`config.mk`:
```
export PLATFORM = asap7
export DESIGN_NAME = snf_qos_retry
export DESIGN_NICKNAME = d
export VERILOG_FILES = /design/src/rtl/snf_qos_retry_pkg.sv /design/src/rtl/snf_qos_fifo.sv /design/src/rtl/snf_qos_retry.sv
export SDC_FILE = /design/constraint.sdc
export NUM_CORES = 1
export LEC_CHECK = 0
export BUFFER_PORTS_ARGS = -buffer_cell BUFx2_ASAP7_75t_R
export CAP_MARGIN = 20
export CORE_MARGIN = 1
export CORE_UTILIZATION = 30
export CORNER = TC
export CTS_CLUSTER_DIAMETER = 10
export CTS_CLUSTER_SIZE = 25
export DETAILED_ROUTE_END_ITERATION = 8
export GPL_TIMING_DRIVEN = 0
export PLACE_DENSITY = 0.48
export SYNTH_ARGS = -nofsm -noshare
export SYNTH_HDL_FRONTEND = slang
export SYNTH_HIERARCHICAL = 1
export SYNTH_MINIMUM_KEEP_SIZE = 0
export SYNTH_SLANG_ARGS = --single-unit
```
`constraint.sdc`:
```
# times in ps, capacitances in fF
create_clock -name clk -period 890 [get_ports clk]
set_input_delay 0 -clock clk [delete_from_list [all_inputs] [get_ports clk]]
set_output_delay 0 -clock clk [all_outputs]
set_load 1 [all_outputs]
```
`src/rtl/snf_qos_retry_pkg.sv`:
```
// Shared definitions for the SNF QoS admission / retry block: REQ flit field
// layout, response field widths, queue entry formats and grant FSM states.
package snf_qos_retry_pkg;

    // REQ flit layout (opaque bits above ALLOWRETRY travel untouched)
    localparam int unsigned REQ_FLIT_W = 32;
    localparam int unsigned QOS_LSB    = 0;
    localparam int unsigned QOS_W      = 4;
    localparam int unsigned NODEID_W   = 11;
    localparam int unsigned SRCID_LSB  = 4;
    localparam int unsigned TXNID_W    = 12;
    localparam int unsigned TXNID_LSB  = 15;
    localparam int unsigned AR_BIT     = 27;
    localparam int unsigned PCRDTYPE_W = 4;

    typedef logic [REQ_FLIT_W-1:0] req_flit_t;

    // Retry queue entry: everything a RetryAck needs
    typedef struct packed {
        logic [NODEID_W-1:0]   srcid;
        logic [TXNID_W-1:0]    txnid;
        logic [PCRDTYPE_W-1:0] pcrdtype;
    } retry_ent_t;

    // Pend-grant queue entry: everything a PCrdGrant needs
    typedef struct packed {
        logic [NODEID_W-1:0]   srcid;
        logic [PCRDTYPE_W-1:0] pcrdtype;
    } grant_ent_t;

    typedef enum logic {
        GNT_IDLE = 1'b0,
        GNT_BUSY = 1'b1
    } gnt_state_e;

endpackage

```
`src/rtl/snf_qos_fifo.sv`:
```
// Small synchronous FIFO with asynchronous reset; head shows the oldest entry.
module snf_qos_fifo #(
    parameter int unsigned WIDTH = 8,
    parameter int unsigned DEPTH = 4
) (
    input  logic             clk,
    input  logic             rst,
    input  logic             push,
    input  logic [WIDTH-1:0] push_data,
    input  logic             pop,
    output logic             push_full,
    output logic             empty,
    output logic [WIDTH-1:0] head
);

    localparam int unsigned AW = (DEPTH > 1) ? $clog2(DEPTH) : 1;
    localparam int unsigned CW = $clog2(DEPTH + 1);

    logic [WIDTH-1:0] mem [DEPTH];
    logic [AW-1:0]    rd_ptr;
    logic [AW-1:0]    wr_ptr;
    logic [CW-1:0]    count;
    logic             do_push;
    logic             do_pop;

    assign empty     = (count == '0);
    assign push_full = (count == CW'(DEPTH));
    assign head      = mem[rd_ptr];
    assign do_pop    = pop & ~empty;
    assign do_push   = push & ~push_full;

    // Storage, pointers and occupancy; pointers wrap explicitly for any DEPTH
    always_ff @(posedge clk or posedge rst) begin
        if (rst) begin
            for (int unsigned i = 0; i < DEPTH; i++) begin
                mem[i] <= '0;
            end
            rd_ptr <= '0;
            wr_ptr <= '0;
            count  <= '0;
        end else begin
            if (do_push) begin
                mem[wr_ptr] <= push_data;
                wr_ptr      <= (wr_ptr == AW'(DEPTH - 1)) ? '0 : wr_ptr + 1'b1;
            end
            if (do_pop) begin
                rd_ptr <= (rd_ptr == AW'(DEPTH - 1)) ? '0 : rd_ptr + 1'b1;
            end
            count <= count + CW'(do_push) - CW'(do_pop);
        end
    end

endmodule

```
`src/rtl/snf_qos_retry.sv`:
```
// SNF RXREQ admission control: accepts or retries each s0 REQ flit against the
// free tracker count with a QoS reserve, queues RetryAcks and PCrdGrants.
module snf_qos_retry
    import snf_qos_retry_pkg::*;
#(
    parameter int unsigned XP_LCRD_NUM_PARAM = 4,
    parameter int unsigned TRK_NUM_PARAM     = 16,
    parameter int unsigned QOS_HI_THR_PARAM  = 8,
    parameter int unsigned QOS_RSV_NUM_PARAM = 2,
    parameter int unsigned PCRD_FIFO_DEPTH   = 16
) (
    input  logic                  clk,
    input  logic                  rst,
    input  logic                  rxreq_valid_s0,
    input  logic [REQ_FLIT_W-1:0] rxreqflit_s0,
    output logic                  rxreq_retry_enable_s0,
    output logic                  qos_req_valid_s1,
    output logic [REQ_FLIT_W-1:0] qos_reqflit_s1,
    input  logic                  trk_entry_free_s1,
    output logic                  retryack_valid_s1,
    output logic [NODEID_W-1:0]   retryack_tgtid_s1,
    output logic [TXNID_W-1:0]    retryack_txnid_s1,
    output logic [PCRDTYPE_W-1:0] retryack_pcrdtype_s1,
    input  logic                  txrsp_retryack_won_s1,
    output logic                  pcrdgrant_valid_s1,
    output logic [NODEID_W-1:0]   pcrdgrant_tgtid_s1,
    output logic [PCRDTYPE_W-1:0] pcrdgrant_pcrdtype_s1,
    input  logic                  txrsp_pcrdgrant_won_s1
);

    localparam int unsigned CNT_W = $clog2(TRK_NUM_PARAM + 1);

    logic [CNT_W-1:0]    free_cnt;
    logic [CNT_W-1:0]    rsv_cnt;
    logic [CNT_W:0]      avail;
    logic [QOS_W-1:0]    s0_qos;
    logic [NODEID_W-1:0] s0_srcid;
    logic [TXNID_W-1:0]  s0_txnid;
    logic                s0_ar;
    logic                lo_ok;
    logic                retry;
    logic                acc_free;
    logic                acc_rsv;
    logic                gnt_start;
    logic                gnt_pop;
    logic                retry_full;
    logic                retry_empty;
    logic                pend_full;
    logic                pend_empty;
    retry_ent_t          retry_push;
    retry_ent_t          retry_head;
    grant_ent_t          pend_push;
    grant_ent_t          pend_head;
    gnt_state_e          gnt_state;
    gnt_state_e          gnt_state_nxt;

    assign s0_qos   = rxreqflit_s0[QOS_LSB +: QOS_W];
    assign s0_srcid = rxreqflit_s0[SRCID_LSB +: NODEID_W];
    assign s0_txnid = rxreqflit_s0[TXNID_LSB +: TXNID_W];
    assign s0_ar    = rxreqflit_s0[AR_BIT];

    assign lo_ok    = (32'(s0_qos) >= QOS_HI_THR_PARAM) || (32'(free_cnt) > QOS_RSV_NUM_PARAM);
    assign retry    = rxreq_valid_s0 & s0_ar & ((free_cnt == '0) | ~lo_ok);
    assign acc_free = rxreq_valid_s0 & s0_ar & ~retry;
    assign acc_rsv  = rxreq_valid_s0 & ~s0_ar;

    // Entries available to a grant once this cycle's accept and release settle
    assign avail = {1'b0, free_cnt} - (CNT_W + 1)'(acc_free) + (CNT_W + 1)'(trk_entry_free_s1);

    assign rxreq_retry_enable_s0 = retry;

    assign retry_push = '{srcid: s0_srcid, txnid: s0_txnid, pcrdtype: '0};
    assign pend_push  = '{srcid: s0_srcid, pcrdtype: '0};

    assign retryack_valid_s1     = ~retry_empty;
    assign retryack_tgtid_s1     = retry_head.srcid;
    assign retryack_txnid_s1     = retry_head.txnid;
    assign retryack_pcrdtype_s1  = retry_head.pcrdtype;
    assign pcrdgrant_valid_s1    = (gnt_state == GNT_BUSY);
    assign pcrdgrant_tgtid_s1    = pend_head.srcid;
    assign pcrdgrant_pcrdtype_s1 = pend_head.pcrdtype;

    snf_qos_fifo #(
        .WIDTH($bits(retry_ent_t)),
        .DEPTH(XP_LCRD_NUM_PARAM)
    ) u_retry_fifo (
        .clk      (clk),
        .rst      (rst),
        .push     (retry),
        .push_data(retry_push),
        .pop      (txrsp_retryack_won_s1),
        .push_full(retry_full),
        .empty    (retry_empty),
        .head     (retry_head)
    );

    snf_qos_fifo #(
        .WIDTH($bits(grant_ent_t)),
        .DEPTH(PCRD_FIFO_DEPTH)
    ) u_pend_fifo (
        .clk      (clk),
        .rst      (rst),
        .push     (retry),
        .push_data(pend_push),
        .pop      (gnt_pop),
        .push_full(pend_full),
        .empty    (pend_empty),
        .head     (pend_head)
    );

    // Grant handshake state register
    always_ff @(posedge clk or posedge rst) begin
        if (rst) begin
            gnt_state <= GNT_IDLE;
        end else begin
            gnt_state <= gnt_state_nxt;
        end
    end

    // Grant start when a grant is pending and an entry is left after accepts; pop on won
    always_comb begin
        gnt_state_nxt = gnt_state;
        gnt_start     = 1'b0;
        gnt_pop       = 1'b0;
        case (gnt_state)
            GNT_IDLE: begin
                if (!pend_empty && (avail != '0)) begin
                    gnt_start     = 1'b1;
                    gnt_state_nxt = GNT_BUSY;
                end
            end
            GNT_BUSY: begin
                if (txrsp_pcrdgrant_won_s1) begin
                    gnt_pop       = 1'b1;
                    gnt_state_nxt = GNT_IDLE;
                end
            end
            default: gnt_state_nxt = GNT_IDLE;
        endcase
    end

    // Free and reserved entry counters; all contributions may land in one cycle
    always_ff @(posedge clk or posedge rst) begin
        if (rst) begin
            free_cnt <= CNT_W'(TRK_NUM_PARAM);
            rsv_cnt  <= '0;
        end else begin
            free_cnt <= free_cnt - CNT_W'(acc_free) + CNT_W'(trk_entry_free_s1) - CNT_W'(gnt_start);
            rsv_cnt  <= rsv_cnt + CNT_W'(gnt_start) - CNT_W'(acc_rsv);
        end
    end

    // Accepted flit handed to the tracker one cycle later
    always_ff @(posedge clk or posedge rst) begin
        if (rst) begin
            qos_req_valid_s1 <= 1'b0;
            qos_reqflit_s1   <= '0;
        end else begin
            qos_req_valid_s1 <= acc_free | acc_rsv;
            if (acc_free | acc_rsv) begin
                qos_reqflit_s1 <= rxreqflit_s0;
            end
        end
    end

    a_rsv_underflow: assert property (@(posedge clk) disable iff (rst)
        !(rxreq_valid_s0 && !s0_ar && (rsv_cnt == '0)));
    a_cnt_bound: assert property (@(posedge clk) disable iff (rst)
        (32'(free_cnt) + 32'(rsv_cnt)) <= TRK_NUM_PARAM);
    a_retry_overflow: assert property (@(posedge clk) disable iff (rst)
        !(retry && retry_full));
    a_pend_overflow: assert property (@(posedge clk) disable iff (rst)
        !(retry && pend_full));

endmodule

```
==> results.yml, run 1 <==
timing:
  fin_crit_ps: 628.2
  max_freq_mhz: 1592
  rsz0062_at_grt: "no"
  finClkSkew_ps: 11.87
  worstMarginPinSlew_ps: 141.2
  fin_crit_sh_pct: 70.58
  report.final.slew_viol_count: 0
  setup_viol: 0
  finalHoldViolCount: 0
  fin_tns_setup_ps: 0
  slew_headroom_pct: 55.89
synth:
  postSynthAreaPerCell_um2: 0.1401
  synth_area_um2: 316.8
  syn-instance-count: 2261
  yosys_warnings: 34
worst_hold_path:
  holdPathStages: 6
  hold_path.class: "primary input to flip-flop"
  min_to: "u_pend_fifo/mem[214]$_DFFE_PP0P_"
  min-delay-start: "rxreqflit_s0[4]"
drt:
  viasPerCell: 7.287
  wl_mm: 9.762
  drtPass1Iterations: 4
  via_count: 24784
  ant_nets: 0
  wire_per_inst_um: 2.870
  drt_iter0_drc: 546
  wl_m4_um: 827
  route.detailed.drc: 0
  wl_m3_mm: 4.750
  wl_m2_mm: 4.012
placement:
  hpwl_mm: 6.741
  placed_cell_area_um2: 356.9
  portBuffers: 115
  gp_congestion: 0.5940
critical_path:
  r2r_setup_slack_ps: 262
  end_kind: "flip-flop"
  critPathSlowestCell: "DFFASRHQNx1"
  cp-start-kind: "flip-flop"
  path_class: "flip-flop to flip-flop"
  r2r_start: "free_cnt[1]$_DFF_PP0_"
  slowest_delay_ps: 79
  crit_fanout: 10
  critical_path_required_ps: 985
  reg2reg_depth: 14
  path_delay_family: "buffers and inverters"
  cp_num_buf_inv: 6
  rr_endpoint: "u_pend_fifo/count[4]$_DFF_PP0_"
  path_cells: "MAJx2 > NAND3x1 > BUFx3 > INVx2 > INVx1 > AO21x1 > BUFx3 > BUFx2 > BUFx2 > NAND2x1 > FAx1 > AND4x1 > AO21x1 > XNOR2x2"
  critPathArrivalTime_ps: 723
cts:
  cts_buffers: 30
  clock_sinks: 407
  cts_buffer_depth: 3
  cts.clk_slew.worst_paths_ps: 20
  cts_setup_buffers: 0
  cts_tree: "done"
  htreeDepth: 1
  cts-root-buf: "BUFx8"
  clock_latency_ps: 106
global_route:
  grt_use_total_pct: 9.570
  grt_pass1_wl_mm: 13.89
  grt_max_degree: 58
  grt_overflow: 0
  grt_pass1_vias: 21521
die:
  die_y_um: 34.50
  dieArea_um2: 1190
  pin_count: 116
  die_x_um: 34.50
  core_um2: 1052
  rows: 120
  start_util_pct: 30.13
power:
  power_density_nw_per_um2: 5529
  peakVddDrop_mv: 2.385
  power.leakage_uw: 0.3041
job:
  maxCapViolCount: 0
layout:
  num_antenna_cells: 0
  finish.instance_area_um2: 386.3
  synthToLayoutAreaGrowth_pct: 21.91
  fillers: 5202
  drive_above_1_share_pct: 38.74
  final_nets: 3118
outcome:
  status: "finished, final reports clean"
-- per-stage QoR --
step                      cells  util [%]  setup WS [ps]  total power [uW]  hold slack (ps)
after CTS                  3401     36.73          260.9              2137          0.09041
after detailed placement   3132     33.94          266.3              1603            15.15
after global routing       3401     36.73          238.1              2202           0.6574
after floorplan            2708         -          192.1              1351           -3.229
after global placement     3124     33.62         -84.71              1599            14.96
final                      3401     36.73          261.8              2136            5.341
-- final cells by class --
cell class / instances / area [um2] / share of cell area [%]
tap: 301 / 8.777 / 2.272
clock inverter: 23 / 3.907 / 1.012
tie: 451 / 19.73 / 5.107
timing repair buffer: 336 / 27.21 / 7.044
buffer: 181 / 14.94 / 3.869
clock buffer: 33 / 9.885 / 2.559
multi-input combinational: 1312 / 131.8 / 34.11
sequential: 407 / 154.3 / 39.94
inverter: 357 / 15.76 / 4.080
-- cell usage in the layout (no fill, tap or decap), drive strengths merged, types with 2 or more instances in the layout --
| master | n |
|---|---|
| OAI21 | 3 |
| INV | 376 |
| OR3 | 126 |
| AOI21 | 2 |
| XNOR2 | 21 |
| NOR2 | 49 |
| AOI22 | 31 |
| OR2 | 7 |
| DFFASRHQN | 407 |
| AND2 | 29 |
| OA211 | 149 |
| CKINVDC | 4 |
| XOR2 | 3 |
| TIEHI | 407 |
| NAND2 | 288 |
| AND4 | 4 |
| OR4 | 9 |
| OA21 | 376 |
| AO21 | 166 |
| AND3 | 5 |
| FA | 4 |
| TIELO | 44 |
| OA33 | 30 |
| AOI211 | 2 |
| BUF | 550 |
| AO211 | 3 |
-- worst max path at each step --
stage,from,to,slack [ps],depth (start not counted)
final,free_cnt[1]$_DFF_PP0_,u_pend_fifo/count[4]$_DFF_PP0_,262,14
after CTS,free_cnt[1]$_DFF_PP0_,u_pend_fifo/count[4]$_DFF_PP0_,261,14
after floorplan,rst,u_pend_fifo/count[0]$_DFF_PP0_,192,1
after global routing,free_cnt[1]$_DFF_PP0_,u_pend_fifo/count[4]$_DFF_PP0_,238,14
after global placement,rst,u_pend_fifo/mem[6]$_DFFE_PP0P_,-85,2
after detailed placement,free_cnt[1]$_DFF_PP0_,u_pend_fifo/count[4]$_DFF_PP0_,266,14
-- tightest hold or removal path, stage by stage --
cell,delay [ps]
BUFx2,15
BUFx2,17
BUFx2,17
BUFx2,26
OR3x1,31
OA21x2,17
-- sequential cells by signal (all words and copies together) (netlist names), 3 cells and up --
signal,cells
u_pend_fifo/rd_ptr,4
u_pend_fifo/count,5
u_retry_fifo/count,3
free_cnt,5
u_pend_fifo/wr_ptr,4
u_retry_fifo/mem,108
u_pend_fifo/mem,240
qos_reqflit_s1,32
-- report_power, final --
part | internal [uW] | switching (uW) | leakage [uW]
Sequential | 533 | 61.2 | 0.0667
Combinational | 498 | 535 | 0.218
Clock | 258 | 250 | 0.0199
-- per-layer routing --
layer | share of wire (%) | up-vias | global-route usage [%]
M6 | 0 | 0 | 0
M3 | 49 | 1528 | 19.69
M7 | 0 | - | 0
M1 | - | 8635 | -
M5 | 1.7 | 0 | 1.276
M4 | 8.5 | 154 | 1.736
M2 | 41 | 14467 | 23.90
-- timing repair --
item / CTS / global route
resized for setup: 0 / 0
hold endpoints to repair: 627 / 0
hold buffers: 213 / 0
(Power assumes the default switching activity.)
==> inputs of run 2 (changes only) <==
==> constraint.sdc (replaced) <==
# times in ps, capacitances in fF
create_clock -name clk -period 620 [get_ports clk]
set_input_delay 0 -clock clk [delete_from_list [all_inputs] [get_ports clk]]
set_output_delay 0 -clock clk [all_outputs]
set_load 1 [all_outputs]
==> run 2 against run 1 <==
Hold slack gained 1.2 ps; die area did not move; register-to-register slack worse by 230 ps; design area is 0.45% higher; flip-flop and latch count stayed put.
==> results.yml, run 2 (synthesis results as in run 1) <==
worst_hold_path:
  hold_path.class: "primary input to flip-flop"
drt:
  wl_m3_mm: 4.764
  wl_m2_mm: 3.955
  via_count: 24710
  viasPerCell: 7.257
  route.detailed.drc: 0
  ant_nets: 0
  drt_iter0_drc: 523
  wl_mm: 9.781
  drtPass1Iterations: 4
  wl_m4_um: 848
  wire_per_inst_um: 2.873
die:
  die_y_um: 34.50
  rows: 120
  start_util_pct: 30.13
  core_um2: 1052
  pin_count: 116
  die_x_um: 34.50
  dieArea_um2: 1190
cts:
  clock_latency_ps: 105
  cts_buffer_depth: 3
  htreeDepth: 1
  cts_tree: "done"
  clock_sinks: 407
  cts-root-buf: "BUFx8"
  cts_setup_buffers: 0
  cts.clk_slew.worst_paths_ps: 19
  cts_buffers: 30
global_route:
  grt_pass1_vias: 21834
  grt_overflow: 0
  grt_use_total_pct: 9.616
  grt_pass1_wl_mm: 13.96
  grt_max_degree: 93
placement:
  gp_congestion: 0.5902
  placed_cell_area_um2: 356.2
  hpwl_mm: 6.722
  portBuffers: 115
critical_path:
  critPathArrivalTime_ps: 674
  slowest_delay_ps: 78
  path_cells: "MAJx2 > NAND3x1 > BUFx3 > INVx2 > INVx1 > AO21x1 > BUFx3 > BUFx2 > NAND2x1 > FAx1 > AND4x1 > AO21x1 > XNOR2x2"
  critical_path_required_ps: 706
  cp-start-kind: "flip-flop"
  path_class: "flip-flop to flip-flop"
  critPathSlowestCell: "DFFASRHQNx1"
  end_kind: "flip-flop"
  crit_fanout: 19
timing:
  fin_tns_setup_ps: 0
  setup_viol: 0
  max_freq_mhz: 1700
  fin_crit_ps: 588.1
  finClkSkew_ps: 11.67
  slew_headroom_pct: 18.39
  rsz0062_at_grt: "no"
  timing.hold.ws_ps: 6.553
  finalHoldViolCount: 0
  fin_crit_sh_pct: 94.86
  worstMarginPinSlew_ps: 261.2
  report.final.slew_viol_count: 0
power:
  power_uw: 3066
  peakVddDrop_mv: 4.769
  power_density_nw_per_um2: 7902
  power.leakage_uw: 0.3032
layout:
  final_nets: 3122
  finish.instance_area_um2: 388.0
  synthToLayoutAreaGrowth_pct: 22.46
  largest-register: "u_pend_fifo/mem"
  drive_above_1_share_pct: 38.82
  final_common_cell: "BUFx2"
  num_antenna_cells: 0
  largest_reg_flops: 240
  layout_common_cells: "BUFx2 (482), DFFASRHQNx1 (407), TIEHIx1 (407)"
  top_regs: "u_pend_fifo/mem (240), u_retry_fifo/mem (108), qos_reqflit_s1 (32)"
outcome:
  status: "finished, final reports clean"
job:
  maxCapViolCount: 0
[run 2: cell types whose count changed in the layout (fill, tap and decap cells not counted), moves of 3 or more]
cell and delta:
BUFx2 +7, INVx6 -4, INVx11 -3, CKINVDCx6p67 +5
[run 2: per-stage QoR]
| step | utilization (%) | setup slack (ps) | std cells |
|---|---|---|---|
| floorplan | - | 119.7 | 2708 |
| global placement | 33.62 | 0.4257 | 3124 |
| detailed placement | 33.88 | -0.08610 | 3130 |
| CTS | 36.90 | 29.95 | 3405 |
| global route | 36.90 | 9.060 | 3405 |
| finish | 36.90 | 31.88 | 3405 |
[run 2: worst paths after layout]
check,startpoint,end,slack (ps),cells after the start
max,free_cnt[1]$_DFF_PP0_,u_pend_fifo/count[4]$_DFF_PP0_,32,13
min,rxreqflit_s0[10],u_pend_fifo/mem[190]$_DFFE_PP0P_,7,5
max reg2reg,free_cnt[1]$_DFF_PP0_,u_pend_fifo/count[4]$_DFF_PP0_,32,13
max in group asynchronous,rst,u_pend_fifo/mem[44]$_DFFE_PP0P_,383,11
min in group asynchronous,rst,qos_reqflit_s1[9]$_DFFE_PP0P_,20,8
min reg2reg,qos_reqflit_s1[18]$_DFFE_PP0P_,qos_reqflit_s1[18]$_DFFE_PP0P_,56,1
[run 2: timing repair]
| item | in CTS | in global routing |
|---|---|---|
| endpoints found under the hold margin | 520 | 0 |
| hold buffers | 220 | 0 |
| gates resized for setup | 0 | 0 |
| setup endpoints to repair | 2 | 0 |
[run 2: cell type report]
cell class              instances  area, um2
plain buffers                 180      14.87
clock buffers                  32      9.579
clock inverters                24      6.226
fillers                      5146      663.5
inverters                     357      15.82
multi-input cells            1312      131.8
flip-flops and latches        407      154.3
well taps                     301      8.777
tie cells                     451      19.73
repair buffers                341      26.93
[run 2: critical path, delay by kind of cell (launching register included)]
kind            cells  cell delay [ps]
simple gates        3               99
fa+ha+maj           2               91
buf+inv             5              216
compound gates      2               41
xor+xnor            1               23
flops               1               78
[run 2: power breakdown]
part | total (uW) | switching [uW] | internal, uW | leakage (uW)
combinational | 1480 | 762 | 714 | 0.217
clock | 736 | 371 | 365 | 0.0199
sequential | 853 | 88.0 | 765 | 0.0667
[run 2: routing by layer]
metal,GRT usage [%],vias to the layer above
M7,0,-
M6,0,0
M5,1.426,2
M4,2.083,146
M3,19.85,1490
M2,23.50,14429
M1,-,8643
